===== config.mk =====
export PLATFORM = asap7
export DESIGN_NAME = fb_pixel_writer
export DESIGN_NICKNAME = d
export VERILOG_FILES = /design/src/rtl/gpu_pkg.sv /design/src/rtl/gpu_sync_fifo.sv /design/src/rtl/fb_pixel_writer.sv
export SDC_FILE = /design/constraint.sdc
export NUM_CORES = 1
export LEC_CHECK = 0
export BUFFER_PORTS_ARGS = -buffer_cell BUFx2_ASAP7_75t_R
export CAP_MARGIN = 10
export CORE_UTILIZATION = 62
export CORNER = WC
export CTS_BUF_LIST = BUFx2_ASAP7_75t_R BUFx4_ASAP7_75t_R BUFx8_ASAP7_75t_R
export DETAILED_ROUTE_END_ITERATION = 16
export PLACE_DENSITY = 0.8
export SYNTH_ARGS = -nofsm -noshare
export SYNTH_HDL_FRONTEND = slang
export SYNTH_SLANG_ARGS = --single-unit

===== constraint.sdc =====
# times in ps, capacitances in fF
create_clock -name clk -period 1040 [get_ports clk]
set_clock_uncertainty 20 [all_clocks]
set_input_delay 156 -clock clk [delete_from_list [all_inputs] [get_ports clk]]
set_output_delay 156 -clock clk [all_outputs]
set_load 0.5 [all_outputs]

===== src/rtl/gpu_pkg.sv =====
// Shared types and helpers for the GPU framebuffer write path.
package gpu_pkg;

   localparam int unsigned FB_ADDR_WIDTH  = 20;
   localparam int unsigned COMP_MAX_WIDTH = 64;

   // Packed RGBA8888 pixel, red in the low byte.
   typedef struct packed {
      logic [7:0] a;
      logic [7:0] b;
      logic [7:0] g;
      logic [7:0] r;
   } rgba8888_t;

   // One framebuffer write: word address plus packed pixel.
   typedef struct packed {
      logic [FB_ADDR_WIDTH-1:0] addr;
      rgba8888_t                data;
   } fb_wr_t;

   // Fixed-point colour component to unsigned 8 bits: negative -> 0, clamp at 255.
   function automatic logic [7:0] sat_to_u8(input logic signed [COMP_MAX_WIDTH-1:0] c,
                                            input int unsigned frac_bits);
      logic [COMP_MAX_WIDTH-1:0] v;
      if (c < 0) return 8'd0;
      v = $unsigned(c) >> (frac_bits - 32'd8);
      if (v > COMP_MAX_WIDTH'(255)) return 8'hFF;
      return v[7:0];
   endfunction

endpackage


===== src/rtl/gpu_sync_fifo.sv =====
// Synchronous first-word-fall-through FIFO; push while full is allowed with a same-cycle pop.
module gpu_sync_fifo #(
   parameter int unsigned WIDTH = 32,
   parameter int unsigned DEPTH = 8
) (
   input  logic                     clk,
   input  logic                     rst_n,
   input  logic                     push,
   input  logic [WIDTH-1:0]         push_data,
   input  logic                     pop,
   output logic [WIDTH-1:0]         head_data_c,
   output logic                     full,
   output logic                     empty,
   output logic [$clog2(DEPTH):0]   count
);

   localparam int unsigned PTR_W = $clog2(DEPTH);
   localparam int unsigned CNT_W = PTR_W + 1;

   logic [WIDTH-1:0] mem [DEPTH];
   logic [PTR_W-1:0] wr_ptr;
   logic [PTR_W-1:0] rd_ptr;
   logic             do_push;
   logic             do_pop;
   logic [CNT_W-1:0] count_next;

   assign do_pop      = pop && !empty;
   assign do_push     = push && (!full || do_pop);
   assign count_next  = count + CNT_W'(do_push) - CNT_W'(do_pop);
   assign head_data_c = mem[rd_ptr];

   // Storage array; contents are don't-care while empty, so no reset.
   always_ff @(posedge clk) begin
      if (do_push) mem[wr_ptr] <= push_data;
   end

   // Pointers, occupancy and registered full/empty flags.
   always_ff @(posedge clk or negedge rst_n) begin
      if (!rst_n) begin
         wr_ptr <= '0;
         rd_ptr <= '0;
         count  <= '0;
         full   <= 1'b0;
         empty  <= 1'b1;
      end else begin
         if (do_push) wr_ptr <= wr_ptr + PTR_W'(1);
         if (do_pop)  rd_ptr <= rd_ptr + PTR_W'(1);
         count <= count_next;
         full  <= (count_next == CNT_W'(DEPTH));
         empty <= (count_next == '0);
      end
   end

endmodule


===== src/rtl/fb_pixel_writer.sv =====
// Terminates the shader pixel stream: clip, convert to RGBA8888, buffer, write to framebuffer.
module fb_pixel_writer
   import gpu_pkg::*;
#(
   parameter int unsigned DATA_WIDTH      = 32,
   parameter int unsigned VEC_SIZE        = 4,
   parameter int unsigned CORD_WIDTH      = 10,
   parameter int unsigned COLOR_FRAC_BITS = 8,
   parameter int unsigned FB_WIDTH        = 640,
   parameter int unsigned FB_HEIGHT       = 480,
   parameter int unsigned ADDR_WIDTH      = 20,
   parameter int unsigned FIFO_DEPTH      = 8
) (
   input  logic                           clk,
   input  logic                           rst_n,
   input  logic                           i_pixel_valid,
   input  logic [CORD_WIDTH-1:0]          i_pixel_x,
   input  logic [CORD_WIDTH-1:0]          i_pixel_y,
   input  logic [VEC_SIZE*DATA_WIDTH-1:0] i_pixel_color,
   output logic                           o_fb_wr_valid,
   input  logic                           i_fb_wr_ready,
   output logic [ADDR_WIDTH-1:0]          o_fb_wr_addr,
   output logic [31:0]                    o_fb_wr_data,
   output logic                           o_fifo_almost_full,
   output logic                           o_overflow,
   input  logic                           i_clear_overflow,
   output logic [15:0]                    o_clip_count
);

   localparam int unsigned CNT_W   = $clog2(FIFO_DEPTH) + 1;
   localparam int unsigned ENTRY_W = $bits(fb_wr_t);

   // Parameter combinations this datapath cannot honour.
   if (VEC_SIZE != 4 || COLOR_FRAC_BITS < 8 || ADDR_WIDTH != FB_ADDR_WIDTH ||
       DATA_WIDTH > COMP_MAX_WIDTH) begin : g_bad_params
      $error("fb_pixel_writer: unsupported parameter combination");
   end

   logic signed [31:0] x_ext;
   logic signed [31:0] y_ext;
   logic               in_range;
   logic               pix_ok;
   logic               pix_clip;
   logic [7:0]         chan [VEC_SIZE];
   fb_wr_t             push_entry;
   fb_wr_t             head_entry;
   logic [ENTRY_W-1:0] head_raw;
   logic               fifo_push;
   logic               fifo_pop;
   logic               fifo_full;
   logic               fifo_empty;
   logic [CNT_W-1:0]   fifo_count;
   logic [CNT_W-1:0]   occ_next;
   logic               drop;

   // Clip test on sign-extended coordinates.
   assign x_ext    = 32'($signed(i_pixel_x));
   assign y_ext    = 32'($signed(i_pixel_y));
   assign in_range = (x_ext >= 0) && (y_ext >= 0) &&
                     ($unsigned(x_ext) < FB_WIDTH) && ($unsigned(y_ext) < FB_HEIGHT);
   assign pix_ok   = i_pixel_valid && in_range;
   assign pix_clip = i_pixel_valid && !in_range;

   // Per-component saturation to 8 bits.
   for (genvar i = 0; i < VEC_SIZE; i++) begin : g_chan
      assign chan[i] = sat_to_u8(COMP_MAX_WIDTH'($signed(i_pixel_color[i*DATA_WIDTH +: DATA_WIDTH])),
                                 COLOR_FRAC_BITS);
   end

   // Entry written into the FIFO: linear address plus packed colour.
   always_comb begin
      push_entry        = '0;
      push_entry.addr   = FB_ADDR_WIDTH'($unsigned(y_ext) * FB_WIDTH + $unsigned(x_ext));
      push_entry.data.r = chan[0];
      push_entry.data.g = chan[1];
      push_entry.data.b = chan[2];
      push_entry.data.a = chan[3];
   end

   // A full FIFO still accepts when its head leaves in the same cycle.
   assign fifo_pop  = !fifo_empty && i_fb_wr_ready;
   assign fifo_push = pix_ok && (!fifo_full || fifo_pop);
   assign drop      = pix_ok && fifo_full && !fifo_pop;
   assign occ_next  = fifo_count + CNT_W'(fifo_push) - CNT_W'(fifo_pop);

   gpu_sync_fifo #(
      .WIDTH (ENTRY_W),
      .DEPTH (FIFO_DEPTH)
   ) u_fifo (
      .clk         (clk),
      .rst_n       (rst_n),
      .push        (fifo_push),
      .push_data   (push_entry),
      .pop         (fifo_pop),
      .head_data_c (head_raw),
      .full        (fifo_full),
      .empty       (fifo_empty),
      .count       (fifo_count)
   );

   // Write port presents the FIFO head; payload forced to zero when nothing is queued.
   assign head_entry    = head_raw;
   assign o_fb_wr_valid = !fifo_empty;
   assign o_fb_wr_addr  = fifo_empty ? '0 : ADDR_WIDTH'(head_entry.addr);
   assign o_fb_wr_data  = fifo_empty ? '0 : head_entry.data;

   // Sticky overflow (a drop beats a clear), clip counter and almost-full flag.
   always_ff @(posedge clk or negedge rst_n) begin
      if (!rst_n) begin
         o_overflow         <= 1'b0;
         o_clip_count       <= '0;
         o_fifo_almost_full <= 1'b0;
      end else begin
         if (drop)                  o_overflow <= 1'b1;
         else if (i_clear_overflow) o_overflow <= 1'b0;
         if (pix_clip && (o_clip_count != 16'hFFFF)) o_clip_count <= o_clip_count + 16'd1;
         o_fifo_almost_full <= (occ_next >= CNT_W'(FIFO_DEPTH - 1));
      end
   end

endmodule


======== Word level (Yosys, flattened, before mapping) ========
Memories as Yosys holds them, arrays and structs flattened.
Cells that the tools add are included.
word-level totals
  bits in registers ....................... 30
  RAM bits ................................ 416
  input bits .............................. 153
  logic and storage cells ................. 87
  memories kept ........................... 1
cells by class
  $add $sub $neg .......................... 8
  $mul .................................... 1
  $lt $le $gt $ge ......................... 13
  equality and inequality tests ........... 2
  multiplexer cells ....................... 34
  reductions and logical operators ........ 20
memories
  name        words  bits a word  rd ports  clocked after memory_dff  write ports  RTL line             text
  u_fifo.mem  8      52           1         0                         1            gpu_sync_fifo.sv:20  logic [WIDTH-1:0] mem [DEPTH];
operators by type and width
  operator               number
  $gt 64x8->1 const B    4
  $lt 32x1->1 const B    4
  $mux 8                 16
  $lt 32x10->1 const B   1
  $lt 32x9->1 const B    1
  $mul 32x3->13 const B  1
  $mux 32                1
  $add 20x20->20         1
  $ge 10x1->1 const B    2
  $mux 20                1
  $add 16x1->16 const B  1
  $mux 1                 16
  $ne 16x16->1 const B   1
  $logic_and 1x1->1      12
  $add 4x1->4            2
  $sub 4x1->4            2
  $add 3x1->3 const B    2
  $eq 4x4->1 const B     1
  $ge 4x3->1 const B     1
  $logic_not 1->1        4
  $logic_not 4->1        1
  $logic_or 1x1->1       2
  $reduce_bool 2->1      1

======== Logic depth before layout (Yosys ltp) ========
Gate-level depths: netlist of run 1.
  depth in word-level cells ............... 10
  depth in mapped cells ................... 13
  gate-level depth less buffers ........... 13

======== Hierarchy ========
From an unflattened synthesis of run 1, not the netlist that was laid out.
unflattened totals
  cell total of the unflattened synthesis .. 2617
  area, all modules ....................... 329.625 µm²
modules (own cells, without submodules)
  module           times used  cells each  area an instance (µm²)  seq. area each (µm²)
  gpu_sync_fifo    1           2224        285.593                 125.855
  fb_pixel_writer  1           393         44.032                  6.823

======== Least setup slack after synthesis of run 1 ========
OpenSTA, ideal clock, no wires.
  kind .................................... input port to flip-flop
  from .................................... in i_pixel_y[4]
  to ...................................... mem u_fifo.mem[5][49] (netlist bit)
  arrival ................................. 759.8 ps
  data required time ...................... 991.5 ps
  path slack .............................. 231.8 ps
  cell stages on the path ................. 13
  path buffers ............................ 2
  cell sequence ........................... BUFx6f BUFx4f XOR2x2 FAx1 XNOR2x2 XNOR2x1 XNOR2x2 OA21x2 AO21x1 OR4x1 AO32x1 XOR2x2 OA21x2
between the ends
  longest elaborated chain between the ends .. 9
  elaborated cells between the ends (all ways) .. 12
RTL lines
  what                                                                   RTL line               text
  start, declared                                                        fb_pixel_writer.sv:18  input logic [CORD_WIDTH-1:0] i_pixel_y,
  parallel branches: the longest is 9 deep, another holds $mul 32x3->13  n/a
  end, declared                                                          gpu_sync_fifo.sv:20
Parallel ways; which one is timed is not known.

======== Final worst setup path of run 1 ========
  from .................................... reg u_fifo.rd_ptr[2]
  to ...................................... out o_fb_wr_addr[12]
between the ends
  longest elaborated chain between the ends .. 2
RTL lines
  what                    RTL line                text
  start, declared         gpu_sync_fifo.sv:22     logic [PTR_W-1:0] rd_ptr;
  start signal, assigned  gpu_sync_fifo.sv:47     if (do_pop) rd_ptr <= rd_ptr + PTR_W'(1);
  $mem_v2 8x52            n/a
  $mux 20                 fb_pixel_writer.sv:104  assign o_fb_wr_addr = fifo_empty ? '0 : ADDR_WIDTH'(head_entry.addr);
  end, declared           fb_pixel_writer.sv:22   output logic [ADDR_WIDTH-1:0] o_fb_wr_addr,
Every way passes these cells.

==> results of run 1 <==
## kinds of logic (layout without fill, tap and decap cells)
kind of cell	count (synthesis)	in the layout	synth area share [%]
compound gates	811	811	24.8
simple gates	843	843	22.7
xor+xnor	53	53	2.58
flops	446	446	40.2
buf+inv	507	614	9.20
fa+ha+maj	9	9	0.490
other cells	1	30	0.0133
## metal layers
metal,vias up,global-route usage (%),wire length (um)
M1,9012,-,-
M2,12700,30.5,2460
M3,1460,26.7,3270
M4,206,3.54,898
M5,0,2.26,178
M6,0,0,0
M7,-,0,0
## per-stage QoR
step           area [um^2]  hold WS [ps]  cells
2_1_floorplan          331          57.3   2699
3_3_place_gp           338          60.8   2888
6_report               350          15.6   2976
4_1_cts                350          9.94   2976
3_5_place_dp           338          60.7   2888
5_1_grt                350          5.87   2976
## power breakdown
group	switching [mW]	internal (mW)
clock	0.138	0.173
combinational	0.426	0.551
sequential	0.107	0.738
total	0.670	1.46
## cell type report
class                           count  area [um^2]
Inverter                          263         11.6
Sequential cell                   446          133
Clock buffer                       82         12.3
Clock inverter                      6        0.437
Fill cell                        2723          178
Tie cell                           30         1.31
Tap cell                          170         4.96
Timing Repair Buffer              263         20.1
Multi-Input combinational cell   1716          167
## state kept, by name, indices dropped and copies added (netlist names)
register            count
u_fifo.empty            1
u_fifo.full             1
u_fifo.wr_ptr           3
u_fifo.mem            416
u_fifo.rd_ptr           3
o_clip_count           16
o_overflow              1
o_fifo_almost_full      1
u_fifo.count            4
## synthesized netlist by cell type, drive strengths merged
| library cell | n |
|---|---|
| AND4 | 9 |
| AO22 | 4 |
| NAND2 | 264 |
| NOR2 | 191 |
| NOR3 | 1 |
| OR4 | 26 |
| OR5 | 13 |
| AND3 | 64 |
| AO32 | 1 |
| OA21 | 143 |
| MAJ | 3 |
| XOR2 | 14 |
| AO221 | 1 |
| DFFASRHQN | 30 |
| OAI21 | 8 |
| OR3 | 84 |
| AO211 | 2 |
| AOI22 | 2 |
| FA | 6 |
| OA222 | 1 |
| BUF | 244 |
| TIEHI | 1 |
| OA211 | 209 |
| OR2 | 34 |
| XNOR2 | 39 |
| AO31 | 1 |
| AO21 | 421 |
| OA31 | 3 |
| AOI211 | 1 |
| INV | 263 |
| NAND3 | 1 |
| OA221 | 7 |
| DFFHQN | 416 |
| AND2 | 156 |
| AOI21 | 7 |
## placed cells by master (no fill, tap or decap), types with 7 or more instances in the layout
cell,netlist,layout
NOR2x1,191,191
AND2x2,155,155
OA221x2,7,7
INVx1,261,260
TIEHIx1,1,30
OR2x2,34,34
OR3x1,84,84
OAI21x1,8,8
AND3x1,64,64
XOR2x2,14,14
XNOR2x2,38,38
BUFx3,17,9
DFFASRHQNx1,30,30
AND4x1,9,9
OR4x1,24,24
OA21x2,143,143
OA211x2,209,209
AO21x1,421,421
BUFx5,0,9
BUFx2,217,258
BUFx8,0,61
NAND2x1,264,264
DFFHQNx1,416,416
OR5x1,13,13
AOI21x1,7,7
## worst paths after layout
check / start / to / cells past startpoint
worst max-delay path: u_fifo.rd_ptr[2] / o_fb_wr_addr[12] / 5
worst min-delay path: i_clear_overflow / o_overflow / 2
worst max register to register: u_fifo.empty / u_fifo.mem[1][20] / 7
worst min register to register: u_fifo.mem[3][51] / u_fifo.mem[3][51] / 1
max in group asynchronous: rst_n / u_fifo.empty / 1
min in group asynchronous: rst_n / o_clip_count[5] / 1
==> impl_metrics.json, run 1 <==
{
  "r2r_setup_slack_ps": 349,
  "seq_area_frac_synth_pct": 40.2,
  "drtIter0Drc": 551,
  "yosysTopAreaCell": "DFFHQNx1",
  "drive_gt1_share_pct": 34.5,
  "worstHoldPathType": "in2reg",
  "io_buffers": 223,
  "place_ws_ps": 170,
  "syn_area_per_cell_um2": 0.124,
  "rsz0062_at_grt": "no",
  "post-route-util_pct": 66.4,
  "setup_viol": 0,
  "nets": 2933,
  "p_total_mw": 2.14,
  "clock_latency_ps": 131,
  "ys_seq_elements": 446,
  "path_cells": "BUFx3 > INVx3 > OR3x1 > OA211x2 > BUFx2",
  "grt.total_usage_pct": 13.0,
  "cp-end-kind": "primary output",
  "fin_crit_ps": 869,
  "cts_resized": 0,
  "grt_pass1_vias": 21900,
  "critPathLaunchType": "flip-flop",
  "worstSetupPathType": "reg2out",
  "status": "finished, final reports clean",
  "grt_pass1_wl_um": 10700,
  "powerDensity_mw_per_mm2": 6100,
  "cts_tree": "done",
  "rows": 85,
  "timing.critical_path.buf_inv": 3,
  "max_clock_freq_mhz": 1150,
  "start_util_pct": 62.5,
  "cts_buffers": 54,
  "critPathMaxFanout": 53,
  "maxCapViolCount": 0,
  "synth_cell_type_count": 44,
  "gr-total-overflow": 0,
  "vias": 23300,
  "power.leakage_nw": 3970,
  "synth_top_area_share_pct": 36.8,
  "yosysWarnings": 1,
  "dp_hpwl_um": 4150,
  "required_ps": 864,
  "drv_slew": 0,
  "wl_um": 6810,
  "area_growth_pct": 6.15,
  "ir_worst_vdd_uv": 2590,
  "die_area_um2": 629,
  "grt_max_degree": 107,
  "gp_congestion": 0.554,
  "arrival_ps": 693,
  "timing.final.ws_setup_ps": 171,
  "die_y_um": 25.1,
  "synth_area_leaders": "DFFHQNx1 37%, AO21x1 11%, OA211x2 7.4%",
  "slowest_delay_ps": 169,
  "period_share_pct": 83.5,
  "htreeDepth": 2,
  "numClockSinks": 446,
  "wire_per_inst_um": 2.29,
  "drc": 0,
  "diodes": 0,
  "clkTransAtPathRegs_ps": 22,
  "clockRootBuffer": "BUFx8",
  "ant_nets": 0,
  "cpLargestDelayFamily": "buffers and inverters",
  "hold_viol": 0,
  "netlist_instances": 2670,
  "cp_slowest_cell": "INVx3",
  "clock_path_buffers": 3,
  "fin_tns_setup_ps": 0,
  "io_pins": 224,
  "hold_buffers": 0,
  "syn-cell-area_um2": 330,
  "worst_pin_slew_ps": 286,
  "coreArea_um2": 528,
  "die_x_um": 25.1,
  "drtPass1Iterations": 4,
  "cts_setup_buffers": 0,
  "vias_per_cell": 7.84,
  "maxSlewHeadroom_pct": 10.7
}
(Power assumes the default switching activity.)
==> inputs of run 2 (changes only) <==
--- a/config.mk
+++ b/config.mk
@@ -7,11 +7,11 @@
 export LEC_CHECK = 0
 export BUFFER_PORTS_ARGS = -buffer_cell BUFx2_ASAP7_75t_R
 export CAP_MARGIN = 10
-export CORE_UTILIZATION = 62
+export CORE_UTILIZATION = 56
 export CORNER = WC
 export CTS_BUF_LIST = BUFx2_ASAP7_75t_R BUFx4_ASAP7_75t_R BUFx8_ASAP7_75t_R
 export DETAILED_ROUTE_END_ITERATION = 16
-export PLACE_DENSITY = 0.8
+export PLACE_DENSITY = 0.76
 export SYNTH_ARGS = -nofsm -noshare
 export SYNTH_HDL_FRONTEND = slang
 export SYNTH_SLANG_ARGS = --single-unit
==> constraint.sdc (replaced) <==
# times in ps, capacitances in fF
create_clock -name clk -period 750 [get_ports clk]
set_clock_uncertainty 20 [all_clocks]
set_input_delay 112.5 -clock clk [delete_from_list [all_inputs] [get_ports clk]]
set_output_delay 112.5 -clock clk [all_outputs]
set_load 0.5 [all_outputs]
==> run 2 against run 1 <==
  * Global-route usage decreased by 1.2 points
  * Clock power increased by 48%
  * First-iteration DRC count rose by 0.54%
  * Count of clock-buffer cells in the layout is 10 higher
  * Register-to-register slack lost 190 ps
  * Utilization is 5.2 points lower
  * Sequential cell count unchanged
  * Sequential share of layout area decreased by 0.64 points
  * Via count is 0.46% higher
  * Worst hold slack got worse by 10 ps
  * Critical path depth is the same
  * Critical path type unchanged
  * Critical endpoint is now o_fb_wr_data[13]
==> impl_metrics.json, run 2 (synthesized netlist as in run 1, its figures left out) <==
{
  "wl_um": 6910,
  "cp-end-kind": "primary output",
  "clkTransAtPathRegs_ps": 21,
  "worst_pin_slew_ps": 267,
  "worstSetupPathType": "reg2out",
  "clock_latency_ps": 128,
  "final_common_cell": "AO21x1",
  "vias": 23400,
  "switchingPower_mw": 0.933,
  "rows": 89,
  "ant_nets": 0,
  "pwr-share-seq_pct": 39.0,
  "worstHoldPathType": "in2async",
  "nets": 2978,
  "reg.largest.list": "u_fifo.mem (416), o_clip_count (16), u_fifo.count (4)",
  "io_pins": 224,
  "intPower_mw": 2.06,
  "power.leakage_nw": 4090,
  "status": "finished, final reports clean",
  "setup_viol": 0,
  "maxSlewHeadroom_pct": 16.7,
  "ir_worst_vdd_uv": 2680,
  "drtPass1Iterations": 4,
  "period_share_pct": 98.0,
  "drv_slew": 0,
  "hold_viol": 0,
  "clkPwrFrac_pct": 15.3,
  "numClockSinks": 446,
  "wire_per_inst_um": 2.27,
  "vias_per_cell": 7.72,
  "gr-total-overflow": 0,
  "final_cell_mix": "421 x AO21x1, 416 x DFFHQNx1, 289 x BUFx2, 264 x NAND2x1, 260 x INVx1",
  "required_ps": 618,
  "grt_max_degree": 107,
  "start_util_pct": 56.7,
  "area_growth_pct": 7.98,
  "max_clock_freq_mhz": 1360,
  "diodes": 0,
  "arrival_ps": 602,
  "die_y_um": 26.3,
  "cts_tree": "done",
  "die_x_um": 26.3,
  "comb_power_share_pct": 45.7,
  "post-route-util_pct": 61.2,
  "powerDensity_mw_per_mm2": 8420,
  "grt.total_usage_pct": 11.8,
  "critPathMaxFanout": 106,
  "clock_path_buffers": 3,
  "critPathLaunchType": "flip-flop",
  "reg2reg_from": "o_clip_count[5]",
  "fin_crit_ps": 735,
  "drc": 0,
  "largest_reg_flops": 416,
  "die_area_um2": 691,
  "rsz0062_at_grt": "no",
  "drive_gt1_share_pct": 35.7,
  "clockRootBuffer": "BUFx8",
  "dp_hpwl_um": 4320,
  "maxCapViolCount": 0,
  "coreArea_um2": 583,
  "htreeDepth": 2,
  "swShare_pct": 31.1,
  "drtIter0Drc": 554,
  "io_buffers": 223,
  "grt_pass1_vias": 21500,
  "p_total_mw": 3.00,
  "cp-startpoint": "u_fifo.rd_ptr[1]",
  "cts_buffers": 54,
  "regMostFlops": "u_fifo.mem",
  "gp_congestion": 0.548,
  "grt_pass1_wl_um": 10800
}
-- run 2: cell count changes in the layout (fill, tap and decap cells not counted), sizes merged --
cell / delta
INV: -2
BUF: +55
-- run 2: power by group through the flow --
stage | combinational (mW) | clock [mW] | sequential [mW]
2_1_floorplan | 1.21 | 0 | 1.17
3_3_place_gp | 1.35 | 0 | 1.19
3_5_place_dp | 1.36 | 0 | 1.19
4_1_cts | 1.37 | 0.461 | 1.17
5_1_grt | 1.44 | 0.481 | 1.19
6_report | 1.37 | 0.459 | 1.17
-- run 2: routing by layer --
metal | track usage (%) | part of all wire [%] | routed length, um
M5 | 2.32 | 2.6 | 182
M2 | 28.5 | 38 | 2650
M4 | 2.64 | 11 | 764
M6 | 0 | 0.029 | 2
M7 | 0 | 0 | 0
M3 | 23.8 | 48 | 3300
-- run 2: worst max-delay path: stages, from the launching register on --
cell and delay, ps:
DFFASRHQNx1 107, BUFx8 88, OA211x2 107, OR3x1 48, OA211x2 56, BUFx2 32
-- run 2: final cells by class --
class | instances | area (um^2)
fillers | 3094 | 226
multi-input cells | 1716 | 167
flip-flops and latches | 446 | 133
repair buffers | 308 | 24.6
clock buffers | 92 | 13.8
inverters | 263 | 11.6
well taps | 178 | 5.19
tie cells | 30 | 1.31
clock inverters | 4 | 0.233
-- run 2: through the flow --
step / worst slack (ps) / std cells / hold slack, ps / TNS, ps / instance area, um^2
final: 15.1 / 3037 / 5.12 / 0 / 356
after global routing: 0.230 / 3037 / 1.60 / 0 / 356
after CTS: 10.1 / 3037 / 2.94 / 0 / 356
after detailed placement: 0.503 / 2938 / 61.8 / 0 / 342
after global placement: 9.59 / 2938 / 60.6 / 0 / 342
after floorplan: -0.544 / 2699 / 49.7 / -2.50 / 332
-- run 2: what timing repair did --
action,4_1_cts,5_1_grt
gates resized for setup,0,10
hold buffers,2,0
endpoints found under the setup margin,24,35
endpoints found under the hold margin,1,0
setup buffers,1,0
-- run 2: final timing paths --
| path | end | slack (ps) | cells after the start |
|---|---|---|---|
| max in group asynchronous | u_fifo.empty | 600 | 1 |
| max | o_fb_wr_data[13] | 15 | 5 |
| min reg2reg | u_fifo.mem[7][51] | 62 | 1 |
| max reg2reg | o_clip_count[12] | 155 | 8 |
| min in group clk | u_fifo.mem[0][36] | 15 | 2 |
| min | o_clip_count[6] | 5 | 1 |
==> inputs of run 3 (changes only) <==
--- a/config.mk
+++ b/config.mk
@@ -7,11 +7,14 @@
 export LEC_CHECK = 0
 export BUFFER_PORTS_ARGS = -buffer_cell BUFx2_ASAP7_75t_R
 export CAP_MARGIN = 10
-export CORE_UTILIZATION = 56
+export CELL_PAD_IN_SITES_DETAIL_PLACEMENT = 2
+export CELL_PAD_IN_SITES_GLOBAL_PLACEMENT = 2
+export CORE_UTILIZATION = 36
 export CORNER = WC
 export CTS_BUF_LIST = BUFx2_ASAP7_75t_R BUFx4_ASAP7_75t_R BUFx8_ASAP7_75t_R
 export DETAILED_ROUTE_END_ITERATION = 16
-export PLACE_DENSITY = 0.76
+export PLACE_DENSITY = 0.75
+export RECOVER_POWER = 100
 export SYNTH_ARGS = -nofsm -noshare
 export SYNTH_HDL_FRONTEND = slang
 export SYNTH_SLANG_ARGS = --single-unit
==> run 3 against run 2 <==
  * Via count up 1.0%
  * Cell count up 3.8%
  * Combinational power up 3%
  * Die area up 51%
  * Sequential share of layout area down 0.55 points
  * Wire length up 22%
  * Critical path type unchanged
  * Critical endpoint is now o_fb_wr_data[18]
  * Highest routed layer is now M5
==> impl_metrics.json, run 3 (synthesized netlist as in run 1, its figures left out) <==
{
  "nets": 2991,
  "drive_gt1_share_pct": 36.1,
  "vias": 23700,
  "nFillCells": 5496,
  "critPathMaxFanout": 24,
  "die_area_mm2": 0.00104,
  "io_buffers": 223,
  "worstRegToRegCells": 8,
  "dpl-instance-area_um2": 345,
  "grt_max_degree": 66,
  "io_pins": 224,
  "intPower_mw": 2.08,
  "whs_ps": 13.2,
  "start_util_pct": 36.4,
  "cp-end-kind": "primary output",
  "critPathLaunchType": "flip-flop",
  "worst_pin_slew_ps": 272,
  "hold_viol": 0,
  "reg2reg_from": "o_clip_count[6]",
  "pwr-share-seq_pct": 38.3,
  "clkTransAtPathRegs_ps": 22,
  "arrival_ps": 599,
  "timing.rr.end": "o_clip_count[12]",
  "setup_viol": 0,
  "die_x_um": 32.3,
  "drtIter0Drc": 463,
  "power.leakage_nw": 4150,
  "comb_power_share_pct": 46.1,
  "htreeDepth": 2,
  "clockRootBuffer": "BUFx8",
  "largest_reg_flops": 416,
  "multi_input_area_um2": 167,
  "drv_slew": 0,
  "regMostFlops": "u_fifo.mem",
  "dp_hpwl_um": 5420,
  "grt_pass1_vias": 23900,
  "numClockSinks": 446,
  "r2r_setup_slack_ps": 152,
  "maxCapViolCount": 0,
  "required_ps": 618,
  "status": "finished, final reports clean",
  "max_clock_freq_mhz": 1370,
  "worstHoldPathType": "in2reg",
  "wl_um": 8410,
  "wire_per_inst_um": 2.67,
  "clock_path_buffers": 3,
  "drtPass1Iterations": 4,
  "ir_worst_vdd_uv": 2260,
  "rows": 111,
  "cp-startpoint": "u_fifo.rd_ptr[0]",
  "register_area_um2": 133,
  "switchingPower_mw": 0.975,
  "clock_latency_ps": 131,
  "cts_buffers": 57,
  "clkPwrFrac_pct": 15.6,
  "area_growth_pct": 9.59,
  "final_cell_mix": "421 x AO21x1, 416 x DFFHQNx1, 287 x BUFx2, 264 x NAND2x1, 259 x INVx1",
  "grt.total_usage_pct": 9.49,
  "final_common_cell": "AO21x1",
  "period_share_pct": 97.5,
  "crit_path_end": "o_fb_wr_data[18]",
  "coreArea_um2": 906,
  "gp_congestion": 0.542,
  "reg.largest.list": "u_fifo.mem (416), o_clip_count (16), u_fifo.count (4)",
  "worstSetupPathType": "reg2out",
  "die_y_um": 32.3,
  "gr-total-overflow": 0,
  "drc": 0,
  "rsz0062_at_grt": "yes",
  "grt_pass1_wl_um": 12800,
  "cts_tree": "done",
  "diodes": 0,
  "maxSlewHeadroom_pct": 15.1,
  "powerDensity_mw_per_mm2": 8460,
  "vias_per_cell": 7.51,
  "fin_crit_ps": 731,
  "swShare_pct": 31.9,
  "ant_nets": 0,
  "final_area_um2": 362
}
## run 3: cell count changes in the layout (fill, tap and decap cells not counted), moves of 3 or more
cell / before / now
BUFx4f: 4 / 1
INVx2: 4 / 9
BUFx5: 5 / 12
BUFx10: 2 / 6
## run 3: repair_timing
item,in CTS,in global routing
setup endpoints to repair,44,47
gates resized for setup,6,22
cloned,0,1
setup buffers,2,5
hold buffers,3,0
hold endpoints to repair,15,0
## run 3: cell type report
type | count | area share, %
clock inverters | 11 | 0.214
clock buffers | 91 | 3.82
repair buffers | 317 | 7.28
well taps | 278 | 2.24
repair inverters | 1 | 0.0161
inverters | 263 | 3.21
flip-flops and latches | 446 | 36.7
multi-input cells | 1716 | 46.2
tie cells | 30 | 0.363
## run 3: worst min path at each step
| stage | startpoint | depth (start not counted) | slack, ps | endpoint |
|---|---|---|---|---|
| floorplan | rst_n | 0 | 50 | u_fifo.empty |
| global placement | u_fifo.mem[3][51] | 1 | 61 | u_fifo.mem[3][51] |
| detailed placement | u_fifo.mem[5][51] | 1 | 62 | u_fifo.mem[5][51] |
| CTS | i_pixel_x[5] | 2 | 4 | u_fifo.mem[5][37] |
| global route | i_pixel_x[2] | 2 | 2 | u_fifo.mem[5][34] |
| finish | i_pixel_x[5] | 2 | 13 | u_fifo.mem[2][37] |
## run 3: per-layer routing
layer	track usage, %	wire length, um	vias up
M7	0	0	-
M6	0	0	0
M5	1.68	217	0
M4	1.73	506	211
M3	20.1	4140	872
M2	22.3	3550	13500
M1	-	-	9142
## run 3: through the flow
stage	TNS, ps	utilization [%]	instances	total power, mW	setup slack, ps
floorplan	-2.50	-	2699	2.38	-0.544
global placement	-1.57	38.1	3040	2.56	-1.57
detailed placement	-78.7	38.1	3040	2.59	-13.4
CTS	-0.809	39.8	3147	3.07	-0.809
global route	-8.47	39.9	3153	3.18	-2.47
finish	0	39.9	3153	3.06	18.5
## run 3: critical path, stage by stage, from the launching register on
cell	delay, ps
DFFASRHQNx1	109
BUFx10	59
BUFx10	62
NAND2x1	16
OA211x2	53
OR3x1	51
OA211x2	60
BUFx2	33
## run 3: power groups by stage
| stage | combinational [mW] | clock, mW | sequential [mW] |
|---|---|---|---|
| after global routing | 1.49 | 0.502 | 1.19 |
| after floorplan | 1.21 | 0 | 1.17 |
| after detailed placement | 1.40 | 0 | 1.19 |
| after CTS | 1.41 | 0.482 | 1.18 |
| after global placement | 1.37 | 0 | 1.19 |
| final | 1.41 | 0.476 | 1.17 |
